<file path="config.mk">
export PLATFORM = ihp-sg13g2
export DESIGN_NAME = two24_unpack
export DESIGN_NICKNAME = d
export VERILOG_FILES = /design/src/rtl/two24_unpack.sv
export SDC_FILE = /design/constraint.sdc
export NUM_CORES = 1
export LEC_CHECK = 0
export BUFFER_PORTS_ARGS = -buffer_cell sg13g2_buf_4
export CAP_MARGIN = 5
export CORE_ASPECT_RATIO = 0.6
export CORE_MARGIN = 25
export CORE_UTILIZATION = 35
export CTS_BUF_LIST = sg13g2_buf_16
export DETAILED_ROUTE_END_ITERATION = 8
export GPL_TIMING_DRIVEN = 0
export SYNTH_ARGS = -nofsm -noshare
export SYNTH_HDL_FRONTEND = slang
export SYNTH_SLANG_ARGS = --single-unit
</file>
<file path="constraint.sdc">
create_clock -name clk_i -period 1.75 [get_ports clk_i]
set_clock_uncertainty 0.15 [all_clocks]
set_input_delay 0.175 -clock clk_i [delete_from_list [all_inputs] [get_ports clk_i]]
set_output_delay 0.175 -clock clk_i [all_outputs]
set_load 0.01 [all_outputs]
</file>
<file path="src/rtl/two24_unpack.sv">
// two24_unpack: serialises packed TWO24 results onto a 24-bit stream.
// Optional out_ovf_o port when TWO24_UNPACK_OVF_FLAG_EN is defined.
module two24_unpack #(
   parameter bit          SATURATE     = 1'b0,
   parameter int unsigned OVF_CNT_BITS = 16,
   parameter bit          LANE_SWAP    = 1'b0
) (
   input  logic                    clk_i,
   input  logic                    rst_i,
   input  logic                    in_valid_i,
   output logic                    in_ready_o,
   input  logic [47:0]             in_data_i,
   input  logic [1:0]              in_carry_i,
   output logic                    out_valid_o,
   input  logic                    out_ready_i,
   output logic [23:0]             out_data_o,
   output logic                    out_last_o,
   input  logic                    ovf_clr_i,
`ifdef TWO24_UNPACK_OVF_FLAG_EN
   output logic [OVF_CNT_BITS-1:0] ovf_count_o,
   output logic                    out_ovf_o
`else
   output logic [OVF_CNT_BITS-1:0] ovf_count_o
`endif
);

   typedef enum logic [1:0] {
      EMPTY  = 2'd0,
      FIRST  = 2'd1,
      SECOND = 2'd2
   } state_t;

   state_t state;

   logic        in_acc;
   logic        out_acc;
   logic        load_second;
   logic [23:0] first_raw;
   logic [23:0] second_raw;
   logic        first_c;
   logic        second_c;
   logic [23:0] first_val;
   logic [23:0] second_val;
   logic [23:0] hold_data;

   logic [1:0]              inc;
   logic [OVF_CNT_BITS-1:0] cnt_base;
   logic [OVF_CNT_BITS:0]   cnt_sum;

   // Ready depends on state; in SECOND it follows downstream ready
   always_comb begin
      in_ready_o = 1'b0;
      unique case (state)
         EMPTY:   in_ready_o = 1'b1;
         FIRST:   in_ready_o = 1'b0;
         SECOND:  in_ready_o = out_ready_i;
         default: in_ready_o = 1'b0;
      endcase
   end

   assign in_acc      = in_valid_i && in_ready_o;
   assign out_acc     = out_valid_o && out_ready_i;
   assign load_second = (state == FIRST) && out_acc;

   // Lane ordering and per-lane saturation, resolved at accept time
   always_comb begin
      first_raw  = LANE_SWAP ? in_data_i[47:24] : in_data_i[23:0];
      second_raw = LANE_SWAP ? in_data_i[23:0]  : in_data_i[47:24];
      first_c    = LANE_SWAP ? in_carry_i[1]    : in_carry_i[0];
      second_c   = LANE_SWAP ? in_carry_i[0]    : in_carry_i[1];
      first_val  = (SATURATE && first_c)  ? 24'hFFFFFF : first_raw;
      second_val = (SATURATE && second_c) ? 24'hFFFFFF : second_raw;
   end

   // Output FSM: registered sample, last flag and held second lane
   always_ff @(posedge clk_i or posedge rst_i) begin
      if (rst_i) begin
         state       <= EMPTY;
         out_valid_o <= 1'b0;
         out_data_o  <= '0;
         out_last_o  <= 1'b0;
         hold_data   <= '0;
      end else begin
         unique case (state)
            EMPTY: begin
               if (in_acc) begin
                  out_data_o  <= first_val;
                  out_last_o  <= 1'b0;
                  out_valid_o <= 1'b1;
                  hold_data   <= second_val;
                  state       <= FIRST;
               end
            end
            FIRST: begin
               if (out_acc) begin
                  out_data_o <= hold_data;
                  out_last_o <= 1'b1;
                  state      <= SECOND;
               end
            end
            SECOND: begin
               if (out_acc) begin
                  if (in_acc) begin
                     out_data_o <= first_val;
                     out_last_o <= 1'b0;
                     hold_data  <= second_val;
                     state      <= FIRST;
                  end else begin
                     out_valid_o <= 1'b0;
                     state       <= EMPTY;
                  end
               end
            end
            default: begin
               out_valid_o <= 1'b0;
               state       <= EMPTY;
            end
         endcase
      end
   end

`ifdef TWO24_UNPACK_OVF_FLAG_EN
   logic hold_c;

   // Carry flag travels with the lane currently on out_data_o
   always_ff @(posedge clk_i or posedge rst_i) begin
      if (rst_i) begin
         out_ovf_o <= 1'b0;
         hold_c    <= 1'b0;
      end else if (in_acc) begin
         out_ovf_o <= first_c;
         hold_c    <= second_c;
      end else if (load_second) begin
         out_ovf_o <= hold_c;
      end
   end
`endif

   always_comb begin
      inc      = {1'b0, in_carry_i[1]} + {1'b0, in_carry_i[0]};
      cnt_base = ovf_clr_i ? '0 : ovf_count_o;
      cnt_sum  = {1'b0, cnt_base} + (OVF_CNT_BITS+1)'(inc);
   end

   // Saturating overflow counter: clear first, then add this accept
   always_ff @(posedge clk_i or posedge rst_i) begin
      if (rst_i) begin
         ovf_count_o <= '0;
      end else if (in_acc) begin
         if (cnt_sum[OVF_CNT_BITS])
            ovf_count_o <= '1;
         else
            ovf_count_o <= cnt_sum[OVF_CNT_BITS-1:0];
      end else if (ovf_clr_i) begin
         ovf_count_o <= '0;
      end
   end

endmodule
</file>
# [Yosys cells after proc, flatten, opt, wreduce, memory -nomap -nowiden]
# Index checks and enable logic that the tools add are counted.
[op_classes] n_mux=24 n_eq_ne=6 addsub=2 n_bitwise=1 n_reduce_logical=9
[ops] operator="24-bit 2-to-1 mux" n=5
[ops] operator="24-bit case mux with 3 select lines" n=1
[ops] operator="16-bit 2-to-1 mux" n=3
[ops] operator="24-bit case mux with 2 select lines" n=1
[ops] operator="16-bit by 2-bit adder with 17-bit output" n=1
[ops] operator="2-bit inequality test, second input constant" n=4
[ops] operator="1-bit 2-to-1 mux" n=7
[ops] operator="2-bit 2-to-1 mux" n=3
[ops] operator="1-bit case mux with 3 select lines" n=2
[ops] operator="2-bit case mux with 3 select lines" n=1
[ops] operator="3-bit AND reduction" n=2
[ops] operator="4-bit AND reduction" n=1
[ops] operator="3-bit nonzero test" n=1
[ops] operator="1-bit by 1-bit adder with 2-bit output" n=1
[ops] operator="2-bit by 1-bit equality test with 1-bit output, second input constant" n=1
[ops] operator="2-bit equality test, second input constant" n=1
[ops] operator="1-bit logical AND" n=2
[ops] operator="2-bit logical NOT" n=1
[ops] operator="1-bit case mux with 2 select lines" n=1
[ops] operator="2-bit AND reduction" n=1
[ops] operator="2-bit nonzero test" n=1
[ops] operator="1-bit NOT" n=1
[word_totals] wordCells=48 ff_bits=68 output_inout_bits=43

# [Logic depth before layout (Yosys ltp)]
# Gate-level depths: netlist (run 1).
[logic_depth] depth_word=6 ltp_mapped=7 ltp_nobuf=5

# [Worst setup path before layout (run 1)]
# No wires, ideal clock.
[synth_path] path_kind="reg-to-reg" start="reg state[0]" end="reg ovf_count_o[14]" stages_incl_launch_ff=7 arrival_time_ns=1.005 period_less_slack_ns=1.281 path_slack_ns=0.469 path_cell_list="dfrbpq_1 -> nand2b_2 -> or3_1 -> buf_4 -> nor4_2 -> and4_1 -> nor3_1"
[synth_via] elab_chain_len=4 elab_cells_between_ends=5 cone_classes="eq/ne (1); mux (2); reduce/logical (2)"
[synth_rtl] item="from (decl)" line="33" source="state_t state;"
[synth_rtl] item="from (signal assigned)" line="78" source="state <= EMPTY;"
[synth_rtl] item="from (signal assigned)" line="91" source="state <= FIRST;"
[synth_rtl] item="from (signal assigned)" line="98" source="state <= SECOND;"
[synth_rtl] item="2-bit equality test / 2-bit logical NOT (equally long branches)" line="53" source="unique case (state)"
[synth_rtl] item="1-bit case mux with 2 select lines (*)" line="53"
[synth_rtl] item="1-bit logical AND (*)" line="61" source="assign in_acc = in_valid_i && in_ready_o;"
[synth_rtl] item="16-bit 2-to-1 mux (*)" line="149" source="end else if (in_acc) begin"
[synth_rtl] item="to (signal assigned)" line="153" source="ovf_count_o <= cnt_sum[OVF_CNT_BITS-1:0];"
[synth_rtl] item="to (decl)" line="23" source="output logic [OVF_CNT_BITS-1:0] ovf_count_o"
# Every way passes the cells marked *; elsewhere a longest branch is shown, timed or not.
# A chain may end at the register's enable or synchronous reset.

# [Final worst setup path (run 1)]
[layout_path] start="reg state[1]" end="reg ovf_count_o[9]"
# The elaborated chain is that of the path after synthesis.

==> results by group, run 1 <==
Clock network
  – Clock transition at path regs: 0.02 ns
  – CTS tree: built
  – Root Buffer: buf_16
  – H-Tree Depth: 4
  – Worst-Skew Late Latency: 0.21 ns
  – TritonCTS buffer count: 17
  – # clock sinks: 68
  – CTS Buffer Depth: 2

Logic synthesis
  – Post-synthesis sequential area ratio: 56.88%
  – Cell with the most instances after synthesis: dfrbpq_1
  – Syn Nets: 371
  – Top_reg_cell synth: dfrbpq_1
  – Mean Syn Cell Area: 18.53 µm²
  – Synth Register Bits: 68
  – Gate Count Post-Synth: 316
  – Largest area contributor in the netlist: dfrbpq_1
  – Synth top area share: 56.88%
  – Synth cell count leaders: dfrbpq_1 (68), o21ai_1 (37), nand2_1 (34), nor2b_1 (33), a21oi_1 (29)
  – Distinct cells, synth: 32
  – Synth Warn #: 1
  – Synthesized cell area: 5857 µm²
  – Synth area leaders: dfrbpq_1 (57%), mux2_1 (8.1%), o21ai_1 (5.7%)

Place
  – Detail Placement HPWL: 12530 µm
  – Pre-CTS WS: -0.07790 ns
  – Port-buffer cells: 96
  – Placer congestion estimate: 0.5187
  – Placed Instances: 441

Final layout
  – Antenna diode count: 0
  – Layout cell share with drive strength beyond 1: 26.72%
  – Non-filler cells in the finished layout: 494
  – Fin nets: 539
  – Fin util: 52.80%
  – Area growth, synth to finish: 47.58%

Setup path
  – Buf/Inv on CP: 5
  – Reg2reg setup slack: 0.09 ns
  – Crit. End Element: flop
  – CP arrival: 1.61 ns
  – Slowest stage cell, crit path: nor3_2
  – Critical path's top delay family: simple AND/OR/NAND/NOR gates
  – Crit path largest cell delay: 0.18 ns
  – Worst endpoint required time: 1.69 ns
  – Startpoint Class: flop
  – Critical path peak fanout: 8
  – CP Class: reg2reg
  – CP Cell Sequence: buf_4 -> buf_1 -> nor2b_1 -> or3_1 -> buf_4 -> buf_2 -> nor3_2 -> buf_1 -> nand3_1 -> mux2_1

Floorplanning
  – Die Height: 150.2 µm
  – Die width: 217 µm
  – Tap cell instance count: 0
  – Core area: 16370 µm²
  – Die area: 32590 µm²
  – IO Pins: 98
  – Starting density of the core: 35.78%
  – Row Count: 26

Power
  – Worst IR Drop VDD: 0.01128 V
  – LEAKAGE: 553.6 nW
  – Pwr/cell area: 791.8 nW/µm²
  – Overall power: 6.844 mW

Drt
  – DR iter-0 viols: 176
  – Vias: 2821
  – Avg WL per Cell: 31.40 µm
  – Avg Vias per Cell: 5.711
  – Antenna Violating Nets Remaining: 0
  – DR DRC count: 0
  – DR pass1 iterations: 4
  – Final WL: 15510 µm

Timing
  – Count of final hold-check violations: 0
  – Setup-failing EPs final: 0
  – Hold_ws: 0.01217 ns
  – Slew Viols, Final: 0
  – Final period util: 95.14%
  – Tmin final: 1.665 ns
  – Worst slew pin tran: 0.2579 ns
  – FMAX: 600.6 MHz
  – Setup ws final: 0.08501 ns
  – Max-fanout violation count: 1
  – Relative slew slack: 89.71%

Global route
  – Initial antenna violation count: 0
  – Vias in the first global route: 3149
  – Global-route wire length before repair: 23260 µm
  – GRT Residual Overflow: 0
  – Largest net degree at the start of global routing: 17
  – Global Route Usage Sum: 6.524%

Status
  – Status: finished, violations left
  – Failing checks: max-fanout violations

Min path
  – Worst Hold Class: in2reg

Run
  – Max-Cap Viols: 0
final cells by class:
cell class                      instances  area [µm²]
Clock buffer                           17       771.1
Timing Repair Buffer                  149        1949
Inverter                                8       43.55
Clock inverter                         12       65.32
Multi-Input combinational cell        222        2313
Fill cell                             929        7726
Sequential cell                        68        3331
Buffer                                 18       170.6
registers in the layout, summed over array words and instances (netlist names):
signal / count
ovf_count_o: 16
out_data_o: 24
out_last_o: 1
state: 2
out_valid_o: 1
hold_data: 24
per-stage QoR:
| stage | area, µm² | TNS (ns) |
|---|---|---|
| global route | 8644 | -0.002378 |
| floorplan | 5857 | 0 |
| global placement | 7250 | -34.77 |
| detailed placement | 7461 | -0.4500 |
| CTS | 8577 | 0 |
| finish | 8644 | 0 |
metal layers:
metal	routed length (µm)	GRT usage (%)	vias up
Metal5	18	0	-
Metal4	161	0	2
Metal3	7612	11.42	29
Metal2	7720	15.11	1308
Metal1	-	-	1482
where the power goes:
group | total, mW | switching [mW] | internal [mW]
clock | 2.00 | 0.581 | 1.42
sequential | 3.15 | 0.219 | 2.93
combinational | 1.69 | 0.834 | 0.859
total | 6.84 | 1.63 | 5.21
cell usage in the layout (no fill, tap or decap), types with 5 or more instances in the layout:
cell	synthesis	routed
nor2_1	10	10
nor2b_1	33	33
nor3_1	5	5
dlygate4sd3_1	0	17
buf_4	2	99
xnor2_1	7	7
dfrbpq_1	68	68
buf_1	11	40
buf_2	4	10
mux2_1	26	26
o21ai_1	37	37
or2_1	5	5
nand3_1	7	7
nand2_1	34	34
inv_1	8	20
buf_16	0	17
a21oi_1	29	29
timing repair:
item | 4_1_cts | 5_1_grt
resized for setup | 1 | 6
pin swaps | 0 | 2
setup endpoints to repair | 7 | 19
setup buffers | 0 | 7
hold endpoints to repair | 17 | 0
gates cloned | 0 | 0
hold buffers | 17 | 0
cell families after synthesis:
family	Yosys count	synth area share (%)
XOR/XNOR	8	1.983
AO/OA/AOI/OAI	71	11.31
flip-flops	68	56.88
buffers and inverters	26	3.625
AND/OR/NAND/NOR	117	18.15
multiplexers	26	8.055
path summary, 6_finish.rpt:
path / from / endpoint / cells after the start
hold reg to reg: out_data_o[14]$_DFFE_PP0P_ / out_data_o[14]$_DFFE_PP0P_ / 2
setup reg to reg: state[1]$_DFFE_PP0P_ / ovf_count_o[9]$_DFF_PP0_ / 10
min in group asynchronous: rst_i / out_data_o[15]$_DFFE_PP0P_ / 3
max in group asynchronous: rst_i / hold_data[0]$_DFFE_PP0P_ / 6
hold / removal: in_data_i[34] / hold_data[10]$_DFFE_PP0P_ / 2
setup / recovery: state[1]$_DFFE_PP0P_ / ovf_count_o[9]$_DFF_PP0_ / 10
worst reg2reg max path: cells and delay by family, from the launching register on:
family	cells	stage delay [ns]
muxes	1	0.13
DFF	1	0.17
buffers and inverters	5	0.55
and+or+nand+nor	4	0.56
(Power assumes the default switching activity.)
==> run 2, diff against run 1 <==
--- a/config.mk
+++ b/config.mk
@@ -5,13 +5,13 @@
 export SDC_FILE = /design/constraint.sdc
 export NUM_CORES = 1
 export LEC_CHECK = 0
-export BUFFER_PORTS_ARGS = -buffer_cell sg13g2_buf_4
 export CAP_MARGIN = 5
 export CORE_ASPECT_RATIO = 0.6
 export CORE_MARGIN = 25
-export CORE_UTILIZATION = 35
+export CORE_UTILIZATION = 45
 export CTS_BUF_LIST = sg13g2_buf_16
 export DETAILED_ROUTE_END_ITERATION = 8
+export DONT_BUFFER_PORTS = 1
 export GPL_TIMING_DRIVEN = 0
 export SYNTH_ARGS = -nofsm -noshare
 export SYNTH_HDL_FRONTEND = slang
==> run 2 against run 1 <==
  * The flow still finishes with violations (max-fanout violations)
  * Critical path type unchanged
  * Utilization increased by 9.8 points
  * Non-clock buffer count decreased by 75
  * Clock-buffer cell count unchanged
  * Largest power group unchanged
==> results by group, run 2 (synthesis gave the netlist of run 1 again) <==
Final layout
  – Layout cell share with drive strength beyond 1: 7.876%
  – Most frequent cells in the layout: dfrbpq_1 (68), dlygate4sd3_1 (43), buf_1 (38)
  – Commonest non-fill, non-tap cell in the layout: dfrbpq_1
  – Area of the multi-input gates: 2313 µm²
  – Area growth, synth to finish: 30.24%
  – Fin nets: 464
  – Antenna diode count: 0
  – Fillcell total: 594
  – Post-route cell area: 7628 µm²
  – Register area: 3331 µm²
  – Regs by FF count: hold_data (24), out_data_o (24), ovf_count_o (16)

Place
  – Post-DP Area: 6067 µm²
  – Pre-CTS WS: -0.001564 ns
  – Port-buffer cells: 0
  – Placer congestion estimate: 0.5419
  – Detail Placement HPWL: 11090 µm

Setup path
  – Crit path largest cell delay: 0.21 ns
  – Worst endpoint required time: 1.67 ns
  – Reg2reg setup slack: 0.12 ns
  – CP arrival: 1.55 ns
  – Slowest stage cell, crit path: nor4_2
  – CP Class: reg2reg
  – CP Cell Sequence: buf_4 -> buf_1 -> nor2b_1 -> or3_1 -> buf_4 -> buf_2 -> nor4_2 -> nand2_1 -> a221oi_1
  – Crit. End Element: flop
  – CP most frequent cell: buf_4
  – Startpoint Class: flop
  – Critical path peak fanout: 8

Floorplanning
  – Die area: 27300 µm²
  – Die width: 197.3 µm
  – Row Count: 22
  – Starting density of the core: 48.11%
  – Die Height: 138.4 µm
  – Tap cell instance count: 0
  – Core area: 12170 µm²
  – IO Pins: 98

Timing
  – Relative slew slack: 89.88%
  – Count of final hold-check violations: 0
  – Final period util: 93.09%
  – Worst slew pin tran: 0.2538 ns
  – Setup-failing EPs final: 0
  – Max-fanout violation count: 1
  – Slew Viols, Final: 0
  – RSZ-0062 raised after global routing: false
  – FMAX: 613.9 MHz
  – Tmin final: 1.629 ns
  – Setup ws final: 0.1210 ns

Run
  – Max-Cap Viols: 0

Global route
  – Largest net degree at the start of global routing: 17
  – Global Route Usage Sum: 7.183%
  – GRT Residual Overflow: 0
  – Initial antenna violation count: 0
  – Global-route wire length before repair: 21450 µm
  – Vias in the first global route: 2800

Clock network
  – CTS tree: built
  – TritonCTS buffer count: 17
  – CTS Buffer Depth: 2
  – # clock sinks: 68
  – Root Buffer: buf_16
  – Clock transition at path regs: 0.02 ns
  – Worst-Skew Late Latency: 0.21 ns
  – H-Tree Depth: 4

Status
  – Status: finished, violations left
  – Failing checks: max-fanout violations

Drt
  – DR pass1 iterations: 4
  – Avg Vias per Cell: 6.265
  – Final WL: 14680 µm
  – Wire length on Metal2: 6691 µm
  – DR DRC count: 0
  – DR iter-0 viols: 145
  – Metal4 WL post-DR: 210 µm
  – Vias: 2625
  – Avg WL per Cell: 35.03 µm
  – Antenna Violating Nets Remaining: 0
  – Metal3 wire len: 7766 µm

Min path
  – Worst Hold Class: in2reg

Power
  – Pwr/cell area: 850.3 nW/µm²
  – Worst IR Drop VDD: 0.009584 V
  – LEAKAGE: 347.6 nW
[run 2: cell type report]
| type | instances | area share, % |
|---|---|---|
| flip-flops and latches | 68 | 43.67 |
| multi-input cells | 222 | 30.33 |
| repair buffers | 74 | 12.25 |
| clock buffers | 17 | 10.11 |
| plain buffers | 18 | 2.212 |
| clock inverters | 12 | 0.8563 |
| inverters | 8 | 0.5709 |
[run 2: worst paths after layout]
check | cells past startpoint | startpoint | end
worst max-delay path | 9 | state[1]$_DFFE_PP0P_ | ovf_count_o[10]$_DFF_PP0_
worst min-delay path | 3 | in_data_i[7] | out_data_o[7]$_DFFE_PP0P_
worst max register to register | 9 | state[1]$_DFFE_PP0P_ | ovf_count_o[10]$_DFF_PP0_
worst min register to register | 1 | hold_data[8]$_DFFE_PP0P_ | hold_data[8]$_DFFE_PP0P_
max in group asynchronous | 4 | rst_i | hold_data[13]$_DFFE_PP0P_
min in group asynchronous | 3 | rst_i | ovf_count_o[15]$_DFF_PP0_
[run 2: critical path: cells and delay by family (launching register included)]
| family | cells | cell delay, ns |
|---|---|---|
| and+or+nand+nor | 4 | 0.61 |
| DFF | 1 | 0.16 |
| buffers and inverters | 4 | 0.42 |
| AOI/OAI and AO/OA | 1 | 0.15 |
[run 2: stage by stage]
stage / instances / hold slack [ns] / setup TNS, ns / utilization, % / power (mW)
after global placement: 316 / 0.1554 / -30.25 / 48.11 / 4.288
after detailed placement: 345 / 0.1556 / -0.001564 / 49.84 / 4.425
after global routing: 419 / 0.001434 / 0 / 62.65 / 6.769
after CTS: 417 / 0.001779 / 0 / 62.49 / 6.505
final: 419 / 0.01495 / 0 / 62.65 / 6.486
after floorplan: 316 / 0.1375 / 0 / - / 3.971
[run 2: repair_timing]
item | CTS | global route
setup endpoints to repair | 4 | 30
endpoints found under the hold margin | 44 | 0
resized for setup | 1 | 3
pin swaps | 0 | 2
setup buffers | 0 | 2
hold buffers | 43 | 0
[run 2: metal layers]
metal   up-vias  track usage [%]  part of all wire (%)
Metal5        -                0                 0.061
Metal4        4           0.2255                   1.4
Metal3       35            13.79                    53
Metal2     1247            14.77                    46
Metal1     1339                -                     -
[run 2: where the power goes]
part	switching, mW	internal (mW)	total, mW
clock network	0.572	1.42	1.99
logic	0.672	0.560	1.23
registers	0.328	2.93	3.26
==> run 3, diff against run 2 <==
==> constraint.sdc (replaced) <==
create_clock -name clk_i -period 1.7 [get_ports clk_i]
set_clock_uncertainty 0.15 [all_clocks]
set_input_delay 0.17 -clock clk_i [delete_from_list [all_inputs] [get_ports clk_i]]
set_output_delay 0.17 -clock clk_i [all_outputs]
set_load 0.01 [all_outputs]
==> run 3 against run 2 <==
  * The run still ends with max-fanout violations unresolved
  * Routed wire length shrank 4.2%
  * Non-clock buffer count up 5
  * Power is 2.2% higher
  * Critical path type unchanged
  * Die area did not move
  * Clock-buffer cell count stayed put
  * Final cell count grew 1.2%
  * Critical path depth stayed put
  * Sequential cell count is the same
  * Sequential share of layout area is 0.53 points lower
==> results by group, run 3 (synthesis gave the netlist of run 1 again) <==
Place
  – Pre-CTS WS: 0.01030 ns
  – Port-buffer cells: 0
  – Placer congestion estimate: 0.5357
  – Detail Placement HPWL: 10770 µm

Final layout
  – Layout cell share with drive strength beyond 1: 8.255%
  – Area of the multi-input gates: 2313 µm²
  – Fillcell total: 583
  – Register area: 3331 µm²
  – Fin nets: 469
  – Most frequent cells in the layout: dfrbpq_1 (68), dlygate4sd3_1 (49), o21ai_1 (37)
  – Area growth, synth to finish: 31.85%
  – Regs by FF count: hold_data (24), out_data_o (24), ovf_count_o (16)
  – Commonest non-fill, non-tap cell in the layout: dfrbpq_1
  – Antenna diode count: 0

Setup path
  – Critical path's top delay family: simple AND/OR/NAND/NOR gates
  – Startpoint Class: flop
  – Critical path peak fanout: 8
  – Crit path largest cell delay: 0.23 ns
  – CP Cell Sequence: buf_4 -> buf_2 -> nor2b_1 -> or3_1 -> buf_4 -> buf_2 -> nor4_2 -> nand2_1 -> a221oi_1
  – Worst endpoint required time: 1.61 ns
  – CP Class: reg2reg
  – Buf/Inv on CP: 4
  – Crit. End Element: flop
  – CP arrival: 1.52 ns
  – Slowest stage cell, crit path: nor4_2

Timing
  – Max-fanout violation count: 1
  – FMAX: 623.3 MHz
  – Relative slew slack: 90.14%
  – Final period util: 94.38%
  – Tmin final: 1.604 ns
  – Setup TNS: 0 ns
  – Setup-failing EPs final: 0
  – Count of final hold-check violations: 0
  – RSZ-0062 raised after global routing: false
  – Setup ws final: 0.09560 ns
  – Slew Viols, Final: 0
  – Worst slew pin tran: 0.2473 ns

Floorplanning
  – Row Count: 22
  – Starting density of the core: 48.11%
  – Core area: 12170 µm²
  – Die Height: 138.4 µm
  – IO Pins: 98
  – Die width: 197.3 µm
  – Tap cell instance count: 0
  – Die area: 27300 µm²

Power
  – Pwr/cell area: 858.3 nW/µm²
  – Overall power: 6.628 mW
  – Reg power frac: 50.5%
  – Logic pwr share: 18.7%
  – Sw power: 1.561 mW
  – Worst IR Drop VDD: 0.007950 V
  – Net Sw Frac: 23.56%
  – P_int: 5.066 mW
  – LEAKAGE: 344.9 nW
  – Share of power burned in the clock network: 30.8%

Global route
  – Largest net degree at the start of global routing: 17
  – Global-route wire length before repair: 20690 µm
  – GRT Residual Overflow: 0
  – Initial antenna violation count: 0
  – Global Route Usage Sum: 6.946%
  – Vias in the first global route: 2868

Min path
  – Worst Hold Class: in2reg

Drt
  – Final WL: 14060 µm
  – DR pass1 iterations: 4
  – Metal4 WL post-DR: 42 µm
  – Metal3 wire len: 7273 µm
  – Wire length on Metal2: 6740 µm
  – Avg Vias per Cell: 6.090
  – Avg WL per Cell: 33.15 µm
  – DR iter-0 viols: 139
  – DR DRC count: 0
  – Vias: 2582
  – Antenna Violating Nets Remaining: 0

Clock network
  – CTS Buffer Depth: 2
  – CTS tree: built
  – TritonCTS buffer count: 17
  – # clock sinks: 68
  – H-Tree Depth: 4
  – Root Buffer: buf_16
  – Worst-Skew Late Latency: 0.21 ns
  – Clock transition at path regs: 0.02 ns

Status
  – Failing checks: max-fanout violations
  – Status: finished, violations left

Run
  – Max-Cap Viols: 0
-- run 3: cell types whose count changed in the layout (fill, tap and decap cells not counted), sizes merged --
cell / previous run / this run
buf: 66 / 65
dlygate4sd3: 43 / 49
-- run 3: worst paths after layout --
kind	startpoint	to	slack, ns	depth (start not counted)
max in group asynchronous	rst_i	hold_data[2]$_DFFE_PP0P_	0.69	4
setup reg to reg	state[1]$_DFFE_PP0P_	ovf_count_o[10]$_DFF_PP0_	0.1	9
hold reg to reg	hold_data[10]$_DFFE_PP0P_	hold_data[10]$_DFFE_PP0P_	0.17	1
hold / removal	in_valid_i	out_valid_o$_DFFE_PP0P_	0.01	3
setup / recovery	state[1]$_DFFE_PP0P_	ovf_count_o[10]$_DFF_PP0_	0.1	9
min in group asynchronous	rst_i	ovf_count_o[7]$_DFF_PP0_	0.12	2
-- run 3: metal layers --
metal   up-vias  GRT usage (%)  share of wire, %
Metal1     1348              -                 -
Metal5        -              0                 0
Metal4        0              0              0.30
Metal2     1216          14.88                48
Metal3       18          13.03                52
-- run 3: timing repair --
item | CTS | global route
setup buffers | 0 | 2
setup endpoints to repair | 0 | 38
gates resized for setup | 0 | 5
endpoints found under the hold margin | 50 | 0
hold buffers | 49 | 0
-- run 3: layout make-up --
class                   count  area share, %
repair buffers             79          13.30
clock buffers              17          9.986
plain buffers              18          2.185
flip-flops and latches     68          43.14
inverters                   8         0.5874
multi-input cells         222          29.96
clock inverters            12         0.8459
-- run 3: worst register-to-register path: stages, from the launching register on --
cell and delay (ns):
dfrbpq_1 0.17, buf_4 0.07, buf_2 0.10, nor2b_1 0.12
or3_1 0.16, buf_4 0.08, buf_2 0.13, nor4_2 0.23
nand2_1 0.09, a221oi_1 0.16
-- run 3: through the flow --
step / cell area [µm²] / hold WS, ns / cells / utilization (%)
3_5_place_dp: 6062 / 0.1504 / 344 / 49.79
6_report: 7722 / 0.01222 / 424 / 63.43
5_1_grt: 7722 / 0.02045 / 424 / 63.43
2_1_floorplan: 5859 / 0.1375 / 316 / -
3_3_place_gp: 5859 / 0.1502 / 316 / 48.12
4_1_cts: 7699 / 0.004002 / 422 / 63.23
-- run 3: power groups by stage --
stage	clock (mW)	sequential [mW]	combinational [mW]
finish	2.04	3.35	1.24
global route	2.13	3.41	1.39
CTS	2.07	3.37	1.23
detailed placement	0	3.38	1.15
global placement	0	3.38	1.03
floorplan	0	3.25	0.837
